--- src/rtl/uart_port_arbiter.sv ---
// Round-robin arbiter that shares one SimUART model between the core (port 0)
// and the debug/DMA path (port 1), with one UART access in flight at a time.
module uart_port_arbiter #(
  parameter int XLEN = 64,
  parameter int AW   = 8,
  parameter int DW   = 8
) (
  input  logic            clk,
  input  logic            reset,
  input  logic            req0_valid,
  output logic            req0_ready,
  input  logic            req0_wen,
  input  logic [AW-1:0]   req0_addr,
  input  logic [DW-1:0]   req0_wdata,
  output logic            resp0_valid,
  input  logic            resp0_ready,
  output logic [XLEN-1:0] resp0_rdata,
  input  logic            req1_valid,
  output logic            req1_ready,
  input  logic            req1_wen,
  input  logic [AW-1:0]   req1_addr,
  input  logic [DW-1:0]   req1_wdata,
  output logic            resp1_valid,
  input  logic            resp1_ready,
  output logic [XLEN-1:0] resp1_rdata,
  output logic            uart_wen,
  output logic [AW-1:0]   uart_waddr,
  output logic [DW-1:0]   uart_wdata,
  output logic            uart_ren,
  output logic [AW-1:0]   uart_raddr,
  input  logic [XLEN-1:0] uart_rdata
);

  typedef enum logic [1:0] {IDLE, ISSUE, CAPTURE, RESP} state_t;

  state_t          r_state;
  state_t          w_stateNext;
  logic            r_rrLast;
  logic            r_owner;
  logic            r_isWrite;
  logic [XLEN-1:0] r_rdata;
  logic            r_uartWen;
  logic            r_uartRen;
  logic [AW-1:0]   r_uartWaddr;
  logic [AW-1:0]   r_uartRaddr;
  logic [DW-1:0]   r_uartWdata;

  logic            w_grant0;
  logic            w_grant1;
  logic            w_accept;
  logic            w_respFire;
  logic            w_selWen;
  logic [AW-1:0]   w_selAddr;
  logic [DW-1:0]   w_selWdata;

  // rr_last only matters when both ports ask in the same cycle.
  always_comb begin
    w_stateNext = r_state;
    w_grant0    = 1'b0;
    w_grant1    = 1'b0;
    w_respFire  = 1'b0;
    case (r_state)
      IDLE: begin
        w_grant0 = req0_valid && (!req1_valid || r_rrLast);
        w_grant1 = req1_valid && (!req0_valid || !r_rrLast);
        if (w_grant0 || w_grant1) w_stateNext = ISSUE;
      end
      ISSUE:   w_stateNext = r_isWrite ? RESP : CAPTURE;
      CAPTURE: w_stateNext = RESP;
      RESP: begin
        w_respFire = r_owner ? resp1_ready : resp0_ready;
        if (w_respFire) w_stateNext = IDLE;
      end
      default: w_stateNext = IDLE;
    endcase
  end

  assign w_accept   = w_grant0 | w_grant1;
  assign w_selWen   = w_grant1 ? req1_wen   : req0_wen;
  assign w_selAddr  = w_grant1 ? req1_addr  : req0_addr;
  assign w_selWdata = w_grant1 ? req1_wdata : req0_wdata;

  always_ff @(posedge clk or posedge reset) begin
    if (reset) r_state <= IDLE;
    else       r_state <= w_stateNext;
  end

  // Strobes are loaded on the accept edge so they are live for exactly the ISSUE cycle.
  always_ff @(posedge clk or posedge reset) begin
    if (reset) begin
      r_rrLast    <= 1'b1;
      r_owner     <= 1'b0;
      r_isWrite   <= 1'b0;
      r_rdata     <= '0;
      r_uartWen   <= 1'b0;
      r_uartRen   <= 1'b0;
      r_uartWaddr <= '0;
      r_uartRaddr <= '0;
      r_uartWdata <= '0;
    end else begin
      if (w_accept) begin
        r_owner     <= w_grant1;
        r_isWrite   <= w_selWen;
        r_uartWen   <= w_selWen;
        r_uartRen   <= !w_selWen;
        r_uartWaddr <= w_selWen ? w_selAddr  : '0;
        r_uartWdata <= w_selWen ? w_selWdata : '0;
        r_uartRaddr <= w_selWen ? '0 : w_selAddr;
      end
      if (r_state == ISSUE) begin
        r_uartWen   <= 1'b0;
        r_uartRen   <= 1'b0;
        r_uartWaddr <= '0;
        r_uartWdata <= '0;
        r_uartRaddr <= '0;
        if (r_isWrite) r_rdata <= '0;
      end
      if (r_state == CAPTURE) r_rdata <= uart_rdata;
      if (w_respFire) r_rrLast <= r_owner;
    end
  end

  assign req0_ready  = w_grant0;
  assign req1_ready  = w_grant1;
  assign resp0_valid = (r_state == RESP) && !r_owner;
  assign resp1_valid = (r_state == RESP) && r_owner;
  assign resp0_rdata = resp0_valid ? r_rdata : '0;
  assign resp1_rdata = resp1_valid ? r_rdata : '0;
  assign uart_wen    = r_uartWen;
  assign uart_ren    = r_uartRen;
  assign uart_waddr  = r_uartWaddr;
  assign uart_wdata  = r_uartWdata;
  assign uart_raddr  = r_uartRaddr;

endmodule

--- config.mk ---
export PLATFORM = ihp-sg13g2
export DESIGN_NAME = uart_port_arbiter
export DESIGN_NICKNAME = d
export VERILOG_FILES = /design/src/rtl/uart_port_arbiter.sv
export SDC_FILE = /design/constraint.sdc
export NUM_CORES = 1
export LEC_CHECK = 0
export ABC_AREA = 1
export BUFFER_PORTS_ARGS = -buffer_cell sg13g2_buf_2
export CORE_MARGIN = 18
export CORE_UTILIZATION = 40
export DETAILED_ROUTE_END_ITERATION = 10
export GPL_ROUTABILITY_DRIVEN = 1
export PLACE_DENSITY = 0.73
export SYNTH_ARGS = -nofsm -noshare
export SYNTH_HDL_FRONTEND = slang
export SYNTH_SLANG_ARGS = --single-unit
--- constraint.sdc ---
create_clock -name clk -period 3.34 [get_ports clk]
set_input_delay 0.668 -clock clk [delete_from_list [all_inputs] [get_ports clk]]
set_output_delay 0.668 -clock clk [all_outputs]
set_load 0.02 [all_outputs]
* Word-level counts from Yosys, hierarchy flattened
Index checks and enable logic that the tools add are counted.
** Storage, ports and cells
- Bits in registers :: 95
- Output and inout port bits :: 158
** Cells by class
- Equal/unequal tests :: 5
- Mux-type cells :: 29
- Bitwise logic cells :: 1
- Reduce and logical (&&, ||, !) cells :: 18
** Operators by type and width (number)
- $mux W64 :: 5
- $mux W8 :: 11
- $mux W1 :: 10
- $pmux W2 S4 :: 1
- $reduce_bool A2 Y1 :: 3
- $logic_not A1 Y1 :: 5
- $eq A2 B2 Y1 const B :: 2
- $logic_and A1 B1 Y1 :: 4
- $mux W2 :: 2
- $ne A2 B2 Y1 const B :: 2
- $reduce_and A2 Y1 :: 2
- $logic_or A1 B1 Y1 :: 3
- $eq A2 B1 Y1 const B :: 1
- $logic_not A2 Y1 :: 1
- $or A1 B1 Y1 :: 1

* Longest topological paths before layout
Gate-level depths: netlist (run 1).
- Depth after elaboration :: 8
- Mapped depth :: 10
- Gate-level depth less buffers :: 7

* Worst setup path before layout (run 1)
Ideal clock, no wire load.
- Path kind :: input port to output port
- From :: in req0_valid
- To :: out req1_ready
- Data arrival time :: 1.165 ns
- Required time :: 2.672 ns
- Path slack :: 1.507 ns
- Cell stages on the path :: 6
- Buffers on the path :: 3
- Path through :: nand2_1 buf_4 nand3_1 buf_4 buf_8 inv_1
** On the way
- Cells in the longest elaborated chain, start to end :: 4
** Ends and longest elaborated chain
- start, declared :: RTL line 10 : input logic req0_valid,
- $logic_not A1 Y1 :: RTL line 65 : w_grant1 = req1_valid && (!req0_valid || !r_rrLast);
- $logic_or A1 B1 Y1 :: RTL line 65
- $logic_and A1 B1 Y1 :: RTL line 65
- $mux W1 :: RTL line 62 : case (r_state)
- end, declared :: RTL line 19 : output logic req1_ready,
No other way between the ends.

* Final worst setup path (run 1)
- From :: reg r_state[0]
- To :: out resp0_rdata[47]
** On the way
- Cells in the longest elaborated chain, start to end :: 3
** Ends and longest elaborated chain
- start, declared :: RTL line 36 : state_t r_state;
- start signal, assigned :: RTL line 85 : else r_state <= w_stateNext;
- $eq A2 B2 Y1 :: RTL line 125 : assign resp0_valid = (r_state == RESP) && !r_owner;
- $logic_and A1 B1 Y1 :: RTL line 125
- $mux W64 :: RTL line 127 : assign resp0_rdata = resp0_valid ? r_rdata : '0;
- end, declared :: RTL line 17 : output logic [XLEN-1:0] resp0_rdata,
No other way between the ends.

==> flow_summary.json, run 1 <==
{
  "status": "finished, violations left",
  "violations": "max-fanout violations",
  "path_common_cell": "buf_1",
  "cts_max_level": 4,
  "seq_area_frac_synth": 0.521,
  "finalMaxSlewViolations": 0,
  "drive_gt1_frac": 0.308,
  "synth_comb_area_leader": "simple AND/OR/NAND/NOR gates",
  "power.leakage_nw": 695,
  "synthToLayoutAreaGrowth_pct": 33.7,
  "yosysWarnings": 1,
  "routedWlPerCell_um": 24.1,
  "r2r_end": "r_rdata[24]$_DFFE_PP0P_",
  "rsz0062_at_grt": "false",
  "required_ps": 2670,
  "final_nets": 1037,
  "crit_path_start_kind": "flop",
  "drt_pass1_iterations": 4,
  "synthesis.area_sq_um": 8930,
  "slowest_stage": "dfrbpq_1",
  "worst_pin_slew_ps": 331,
  "slowest_delay_ps": 250,
  "rr_worst_depth": 7,
  "power_density_nw_per_um2": 443,
  "synth_area_leader_cell": "dfrbpq_1",
  "synth_compound_area_frac": 0.0755,
  "drc_errors": 0,
  "regToRegSetupSlack_ps": 1690,
  "drt-initial-drc-count": 211,
  "place_congestion": 0.597,
  "max_slew_margin": 0.868,
  "arrival_ps": 1690,
  "ctsHoldBuffers": 0,
  "core_sq_um": 21900,
  "die_h_um": 185,
  "num_tap_cells": 0,
  "cts_buffer_depth": 2,
  "post_dp_cell_area_sq_um": 11200,
  "hold_path.class": "reg -> reg",
  "synth_xor_area_frac": 0,
  "grt_max_degree": 17,
  "antenna_found_initial": 0,
  "ys_types": 18,
  "hpwl_mm": 19.1,
  "ys_seq_elements": 95,
  "synthCells": 627,
  "synth_ff_type": "dfrbpq_1",
  "cp_cell_sequence": "nand2_1 > nor2_1 > inv_1 > buf_1 > buf_1 > buf_1 > buf_1 > nor2_1 > buf_2",
  "post-cts-setup-buffer-count": 0,
  "cts.sinks": 95,
  "die_area_sq_um": 34400,
  "die_x_um": 185,
  "pin_count": 262,
  "clk_pin_slew_ps": 30,
  "max_freq_mhz": 424,
  "holdPathEnd": "uart_ren$_DFFE_PP0P_",
  "grt_pass1_vias": 4856,
  "synth.top_cells.by_area": "dfrbpq_1 52%, nand2_1 12%, nor2_1 11%",
  "worstHoldPathCells": 2,
  "wl_mm": 22.4,
  "numCtsBuffers": 17,
  "cts_tree": "done",
  "setup_viol": 0,
  "finalCriticalPeriod_ps": 2360,
  "clk_latency_ps": 290,
  "yosys.cell_count.top_type": "nand2_1",
  "ir_drop_mv": 5.38,
  "hold_start": "uart_ren$_DFFE_PP0P_",
  "synth_commonest_cells": "152 x nand2_1, 135 x nor2_1, 95 x dfrbpq_1",
  "drtAntennaViolNets": 0,
  "synth.top_cell.area_share": 0.521,
  "grt_usage": 0.0850,
  "period_share": 0.706,
  "reg2reg_from": "r_state[1]$_DFFE_PP0P_",
  "fin_setup_tns_ps": 0,
  "synth_area_per_cell_sq_um": 14.2,
  "vias": 4681,
  "stdcell_area_sq_um": 11900,
  "drv_cap": 0,
  "crit_type": "reg -> out",
  "grt_pass1_wl_mm": 33.1,
  "fp-row-count": 39,
  "cts_resized": 0,
  "syn-num-nets": 731,
  "grt_overflow": 0,
  "viasPerCell": 5.02,
  "synthSimpleGateAreaFrac": 0.287,
  "start_util": 0.407,
  "clockRootBuffer": "buf_8",
  "muxShareOfSynthArea": 0,
  "hold_violations": 0,
  "n_antenna_cell": 0,
  "cp-end-kind": "primary output",
  "finalClockSkew_ps": 8.15,
  "cp_max_fo": 8,
  "drv_fanout": 1,
  "port_buffers": 261
}
## worst max-delay path by stage
stage / start / endpoint / slack, ps / cells past startpoint
finish: r_state[0]$_DFFE_PP0P_ / resp0_rdata[47] / 980 / 9
global route: r_state[0]$_DFFE_PP0P_ / resp0_rdata[47] / 760 / 9
CTS: r_state[0]$_DFFE_PP0P_ / resp0_rdata[47] / 940 / 9
detailed placement: r_state[0]$_DFFE_PP0P_ / resp0_rdata[47] / 1270 / 9
global placement: r_state[0]$_DFFE_PP0P_ / resp0_rdata[46] / 1320 / 9
floorplan: reset / r_isWrite$_DFFE_PP0P_ / 830 / 1
## sequential cells by signal, summed over array words and instances, names as in the netlist
name        flops
r_isWrite       1
uart_ren        1
r_state         2
uart_wdata      8
uart_wen        1
uart_raddr      8
r_owner         1
r_rrLast        1
uart_waddr      8
r_rdata        64
## routing by layer
layer | wire (um) | up-vias | track usage
Metal1 | - | 2597 | -
Metal2 | 11600 | 2038 | 0.204
Metal3 | 10500 | 46 | 0.142
Metal4 | 314 | 0 | 0
Metal5 | 0 | - | 0
## kinds of logic (layout without fill, tap and decap cells)
family,count (synthesis),count (layout)
compound gates,74,74
buf+inv,120,425
flops,95,95
simple gates,338,338
## report_power, final
part	switching (mW)	internal, mW	total [mW]
clock	0.331	0.717	1.05
combinational	1.26	0.627	1.89
sequential	0.105	2.25	2.36
## critical path: cells and delay by family (launching register included)
family                 cells  cell delay (ps)
buffers and inverters      6              820
DFF                        1              250
and+or+nand+nor            3              310
## cell type report
type / instances / area [sq um]
clock inverter: 1 / 5.44
timing repair buffer: 329 / 2860
fill: 1289 / 10000
clock buffer: 17 / 749
sequential: 95 / 4650
multi-input combinational: 412 / 3240
inverter: 78 / 428
## cell usage in the layout, fill, tap and decap left out
cell and instances:
a21o_1 1, inv_1 77, nand2_2 3, nand2_1 152, nand2b_2 1, nand3_1 44
a21oi_1 3, nor3_2 1, nor2_1 135, inv_2 2, buf_1 67, buf_16 16
nor2_2 1, dfrbpq_1 95, nand2b_1 1, buf_8 1, buf_2 262, o21ai_1 70
## metrics by stage
step | cells | utilization | power (mW) | setup slack (ps) | hold WS [ps]
finish | 932 | 0.544 | 5.30 | 983 | 289
global route | 932 | 0.544 | 5.61 | 759 | 310
CTS | 932 | 0.544 | 5.35 | 939 | 293
detailed placement | 914 | 0.510 | 4.29 | 1270 | 283
global placement | 914 | 0.510 | 4.26 | 1320 | 279
floorplan | 627 | - | 3.64 | 826 | 276
Note: power is estimated with default switching activity, not from simulation.
==> inputs of run 2 (changes only) <==
Clock period 3.34 ns to 2.4 ns, I/O delays scaled along.
==> run 2 against run 1 <==
Worst hold slack gained 1.4 ps. Clock skew fell by 6.0 ps. Register-to-register slack got worse by 910 ps. Global-route usage fell by 0.12 points. Die area did not move. Worst setup slack got worse by 560 ps. Combinational power increased by 39%. Flip-flop and latch count did not move. Largest power group unchanged. Routed wire length fell by 1.5%. Critical endpoint is now resp0_rdata[31]. Sequential share of layout area shrank 0.071 points. Via count is 1.6% higher. The flow still finishes with violations (max-fanout violations).
==> flow_summary.json, run 2 (synthesis gave the netlist of run 1 again) <==
{
  "hpwl_mm": 18.7,
  "p_comb_frac": 0.356,
  "drv_cap": 0,
  "arrival_ps": 1500,
  "fp-row-count": 39,
  "cts_resized": 0,
  "power.leakage_nw": 689,
  "finalCriticalPeriod_ps": 1980,
  "finalClockSkew_ps": 2.15,
  "antenna_found_initial": 0,
  "grt_max_degree": 17,
  "drtAntennaViolNets": 0,
  "die_x_um": 185,
  "grt_overflow": 0,
  "seqPwrFrac": 0.446,
  "n_antenna_cell": 0,
  "ir_drop_mv": 14.2,
  "die_area_sq_um": 34400,
  "num_tap_cells": 0,
  "cts.sinks": 95,
  "core_sq_um": 21900,
  "use_metal3": 0.146,
  "max_slew_margin": 0.853,
  "crit_path_start_kind": "flop",
  "start_util": 0.407,
  "grt_pass1_vias": 4942,
  "max_freq_mhz": 505,
  "status": "finished, violations left",
  "place_congestion": 0.598,
  "vias": 4756,
  "switching_share": 0.320,
  "fin_cells": 935,
  "total_power_mw": 7.36,
  "final_nets": 1040,
  "wl_mm": 22.1,
  "p_sw_mw": 2.35,
  "routedWlPerCell_um": 23.6,
  "clockRootBuffer": "buf_8",
  "setup_viol": 0,
  "largest_register_ffs": 64,
  "final_cell_mix": "262 x buf_2, 152 x nand2_1, 135 x nor2_1",
  "ctsHoldBuffers": 0,
  "regMostFlops": "r_rdata",
  "cp_top_family": "buffers and inverters",
  "pin_count": 262,
  "clk_pin_slew_ps": 30,
  "synthToLayoutAreaGrowth_pct": 33.9,
  "cp.buffers_inverters": 4,
  "p_int_mw": 5.01,
  "use_metal4": 0,
  "rsz0062_at_grt": "false",
  "globalRoutemetal2Util": 0.194,
  "nFillCells": 1306,
  "grt_usage": 0.0837,
  "cts_buffer_depth": 2,
  "post_dp_cell_area_sq_um": 11200,
  "grt.busiest_layer": "Metal2",
  "port_buffers": 261,
  "violations": "max-fanout violations",
  "fin_hold_ws_ps": 291,
  "slowest_stage": "dfrbpq_1",
  "drt_pass1_iterations": 4,
  "cts_tree": "done",
  "clockPowerShare": 0.198,
  "stdcell_area_sq_um": 12000,
  "final_common_cell": "buf_2",
  "place_inst": 917,
  "drt-initial-drc-count": 171,
  "crit_type": "reg -> out",
  "hold_path.class": "reg -> reg",
  "fin_util": 0.545,
  "post-cts-setup-buffer-count": 0,
  "viasPerCell": 5.09,
  "numCtsBuffers": 17,
  "grt_pass1_wl_mm": 32.7,
  "cp-end-kind": "primary output",
  "finalMaxSlewViolations": 0,
  "worst_slack_ps": 419,
  "fin_setup_tns_ps": 0,
  "period_share": 0.826,
  "power_density_nw_per_um2": 615,
  "drv_fanout": 1,
  "cts_max_level": 4,
  "cp_max_fo": 8,
  "drive_gt1_frac": 0.307,
  "pre_cts_ws_ps": 709,
  "clk_latency_ps": 290,
  "drc_errors": 0,
  "cp_cell_sequence": "nand2_1 > nor2_1 > inv_1 > buf_1 > buf_1 > nor2_1 > buf_2",
  "worst_pin_slew_ps": 370,
  "die_h_um": 185,
  "required_ps": 1920,
  "hold_violations": 0,
  "slowest_delay_ps": 260
}
run 2: area by class of cell:
cell class,instances,area [sq um],area share
Timing Repair Buffer,332,2880,0.241
Inverter,78,428,0.0358
Multi-Input combinational cell,412,3240,0.271
Clock inverter,1,5.44,0.000455
Sequential cell,95,4650,0.389
Clock buffer,17,749,0.0626
run 2: power by group through the flow:
| stage | clock, mW | sequential [mW] | combinational (mW) |
|---|---|---|---|
| 2_1_floorplan | 0 | 3.37 | 1.70 |
| 3_3_place_gp | 0 | 3.29 | 2.62 |
| 3_5_place_dp | 0 | 3.30 | 2.65 |
| 4_1_cts | 1.48 | 3.29 | 2.66 |
| 5_1_grt | 1.54 | 3.33 | 2.91 |
| 6_report | 1.46 | 3.28 | 2.62 |
run 2: final timing paths:
| kind | start | end | slack (ps) | depth (start not counted) |
|---|---|---|---|---|
| max in group asynchronous | reset | r_rdata[30]$_DFFE_PP0P_ | 1280 | 5 |
| worst min-delay path | uart_raddr[4]$_DFFE_PP0P_ | uart_raddr[4]$_DFFE_PP0P_ | 290 | 2 |
| worst min register to register | uart_raddr[4]$_DFFE_PP0P_ | uart_raddr[4]$_DFFE_PP0P_ | 290 | 2 |
| worst max-delay path | r_state[0]$_DFFE_PP0P_ | resp0_rdata[31] | 420 | 7 |
| min in group asynchronous | reset | uart_wdata[6]$_DFFE_PP0P_ | 540 | 2 |
| worst max register to register | r_state[1]$_DFFE_PP0P_ | r_rdata[27]$_DFFE_PP0P_ | 780 | 8 |
run 2: worst reg2reg max path, delay by kind of cell, from the launching register on:
kind	cells	stage delay, ps
AOI/OAI and AO/OA	1	50
buffers and inverters	5	800
DFF	1	220
and+or+nand+nor	2	400
run 2: routing by layer:
metal   vias up  wire [um]
Metal1     2611          -
Metal2     2114      11300
Metal3       31      10600
Metal4        0        169
Metal5        -          0
==> inputs of run 3 (changes only) <==
Clock period 2.4 ns to 1.95 ns, I/O delays scaled along.
==> run 3 against run 2 <==
The flow still finishes with violations (max-fanout violations). Final area grew 0.65%. Power grew 24%. Routed wire length grew 3.0%. Non-clock buffer count grew 5. Critical path type unchanged. Critical endpoint is now resp1_rdata[35]. Largest power group unchanged.
==> flow_summary.json, run 3 (synthesis gave the netlist of run 1 again) <==
{
  "status": "finished, violations left",
  "violations": "max-fanout violations",
  "grt_overflow": 0,
  "drc_errors": 0,
  "grt_pass1_vias": 4896,
  "cp_max_fo": 8,
  "setup_viol": 0,
  "top_layer": "Metal4",
  "finalMaxSlewViolations": 0,
  "vias": 4831,
  "antenna_found_initial": 0,
  "drv_cap": 0,
  "cts.sinks": 95,
  "stdcell_area_sq_um": 12000,
  "post_dp_cell_area_sq_um": 11300,
  "ir_drop_mv": 17.3,
  "drt_pass1_iterations": 4,
  "grt_pass1_wl_mm": 33.7,
  "pin_count": 262,
  "required_ps": 1560,
  "grt_usage": 0.0861,
  "clk_latency_ps": 290,
  "total_power_mw": 9.15,
  "cts_buffer_depth": 2,
  "worst_slack_ps": 150,
  "final_nets": 1045,
  "reg2reg_from": "r_state[1]$_DFFE_PP0P_",
  "num_tap_cells": 0,
  "finalCriticalPeriod_ps": 1800,
  "ctsHoldBuffers": 0,
  "hpwl_mm": 19.3,
  "die_x_um": 185,
  "finalClockSkew_ps": 4.38,
  "max_slew_margin": 0.876,
  "port_buffers": 261,
  "wl_metal3_mm": 10.8,
  "die_area_sq_um": 34400,
  "regMostFlops": "r_rdata",
  "place_inst": 922,
  "drive_gt1_frac": 0.317,
  "cts_resized": 0,
  "arrival_ps": 1410,
  "cp-end-kind": "primary output",
  "routedWlPerCell_um": 24.2,
  "core_sq_um": 21900,
  "power_density_nw_per_um2": 760,
  "final_cell_mix": "268 x buf_2, 151 x nand2_1, 135 x nor2_1",
  "largest_register_ffs": 64,
  "worst_pin_slew_ps": 310,
  "worstHoldPathCells": 3,
  "hold_violations": 0,
  "viasPerCell": 5.14,
  "rsz0062_at_grt": "false",
  "grt_max_degree": 17,
  "n_antenna_cell": 0,
  "numCtsBuffers": 17,
  "start_util": 0.407,
  "power.leakage_nw": 691,
  "pre_cts_ws_ps": 397,
  "rr_worst_depth": 7,
  "max_freq_mhz": 556,
  "r2r_end": "r_rdata[37]$_DFFE_PP0P_",
  "place_congestion": 0.600,
  "cp_cell_sequence": "nand2_2 > nor2_1 > inv_2 > buf_1 > buf_1 > nor2_1 > buf_2",
  "fin_util": 0.549,
  "crit_type": "reg -> out",
  "holdPathEnd": "r_rdata[19]$_DFFE_PP0P_",
  "wl_metal4_um": 460,
  "cts_max_level": 4,
  "crit_path_start_kind": "flop",
  "post-cts-setup-buffer-count": 0,
  "drt-initial-drc-count": 216,
  "final_common_cell": "buf_2",
  "fin_setup_tns_ps": 0,
  "wl_mm": 22.8,
  "cts_tree": "done",
  "fin_hold_ws_ps": 261,
  "clk_pin_slew_ps": 30,
  "hold_start": "uart_rdata[19]",
  "fp-row-count": 39,
  "regToRegSetupSlack_ps": 520,
  "synthToLayoutAreaGrowth_pct": 34.8,
  "clockRootBuffer": "buf_8",
  "drv_fanout": 1,
  "slowest_stage": "dfrbpq_1",
  "die_h_um": 185,
  "metal2_length_mm": 11.5,
  "hold_path.class": "in -> reg",
  "slowest_delay_ps": 270,
  "fin_cells": 940,
  "crit_start": "r_state[0]$_DFFE_PP0P_",
  "drtAntennaViolNets": 0,
  "period_share": 0.923
}
## run 3: per-layer routing
layer | vias up | global-route usage
Metal5 | - | 0
Metal4 | 0 | 0.00209
Metal3 | 57 | 0.147
Metal2 | 2160 | 0.201
Metal1 | 2614 | -
## run 3: worst max-delay path by stage
stage                                        to  slack (ps)
after global placement          resp0_rdata[24]         450
after floorplan           r_isWrite$_DFFE_PP0P_         520
after CTS                        resp0_rdata[6]          70
after global routing            resp0_rdata[31]           3
final                           resp1_rdata[35]         150
after detailed placement        resp0_rdata[14]         400
## run 3: critical path: cells and delay by family (launching register included)
kind | cells | cell delay (ps)
buffers and inverters | 4 | 520
flip-flops | 1 | 270
AND/OR/NAND/NOR | 3 | 340
## run 3: cell type report
class	instances	area (sq um)
repair buffers	337	2960
inverters	78	432
clock buffers	17	749
flip-flops and latches	95	4650
clock inverters	1	5.44
fillers	1266	9900
multi-input cells	412	3240
## run 3: where the power goes
part | total [mW] | switching [mW] | internal, mW
combinational | 3.32 | 2.19 | 1.13
clock | 1.78 | 0.557 | 1.23
sequential | 4.04 | 0.185 | 3.86
total | 9.15 | 2.93 | 6.22
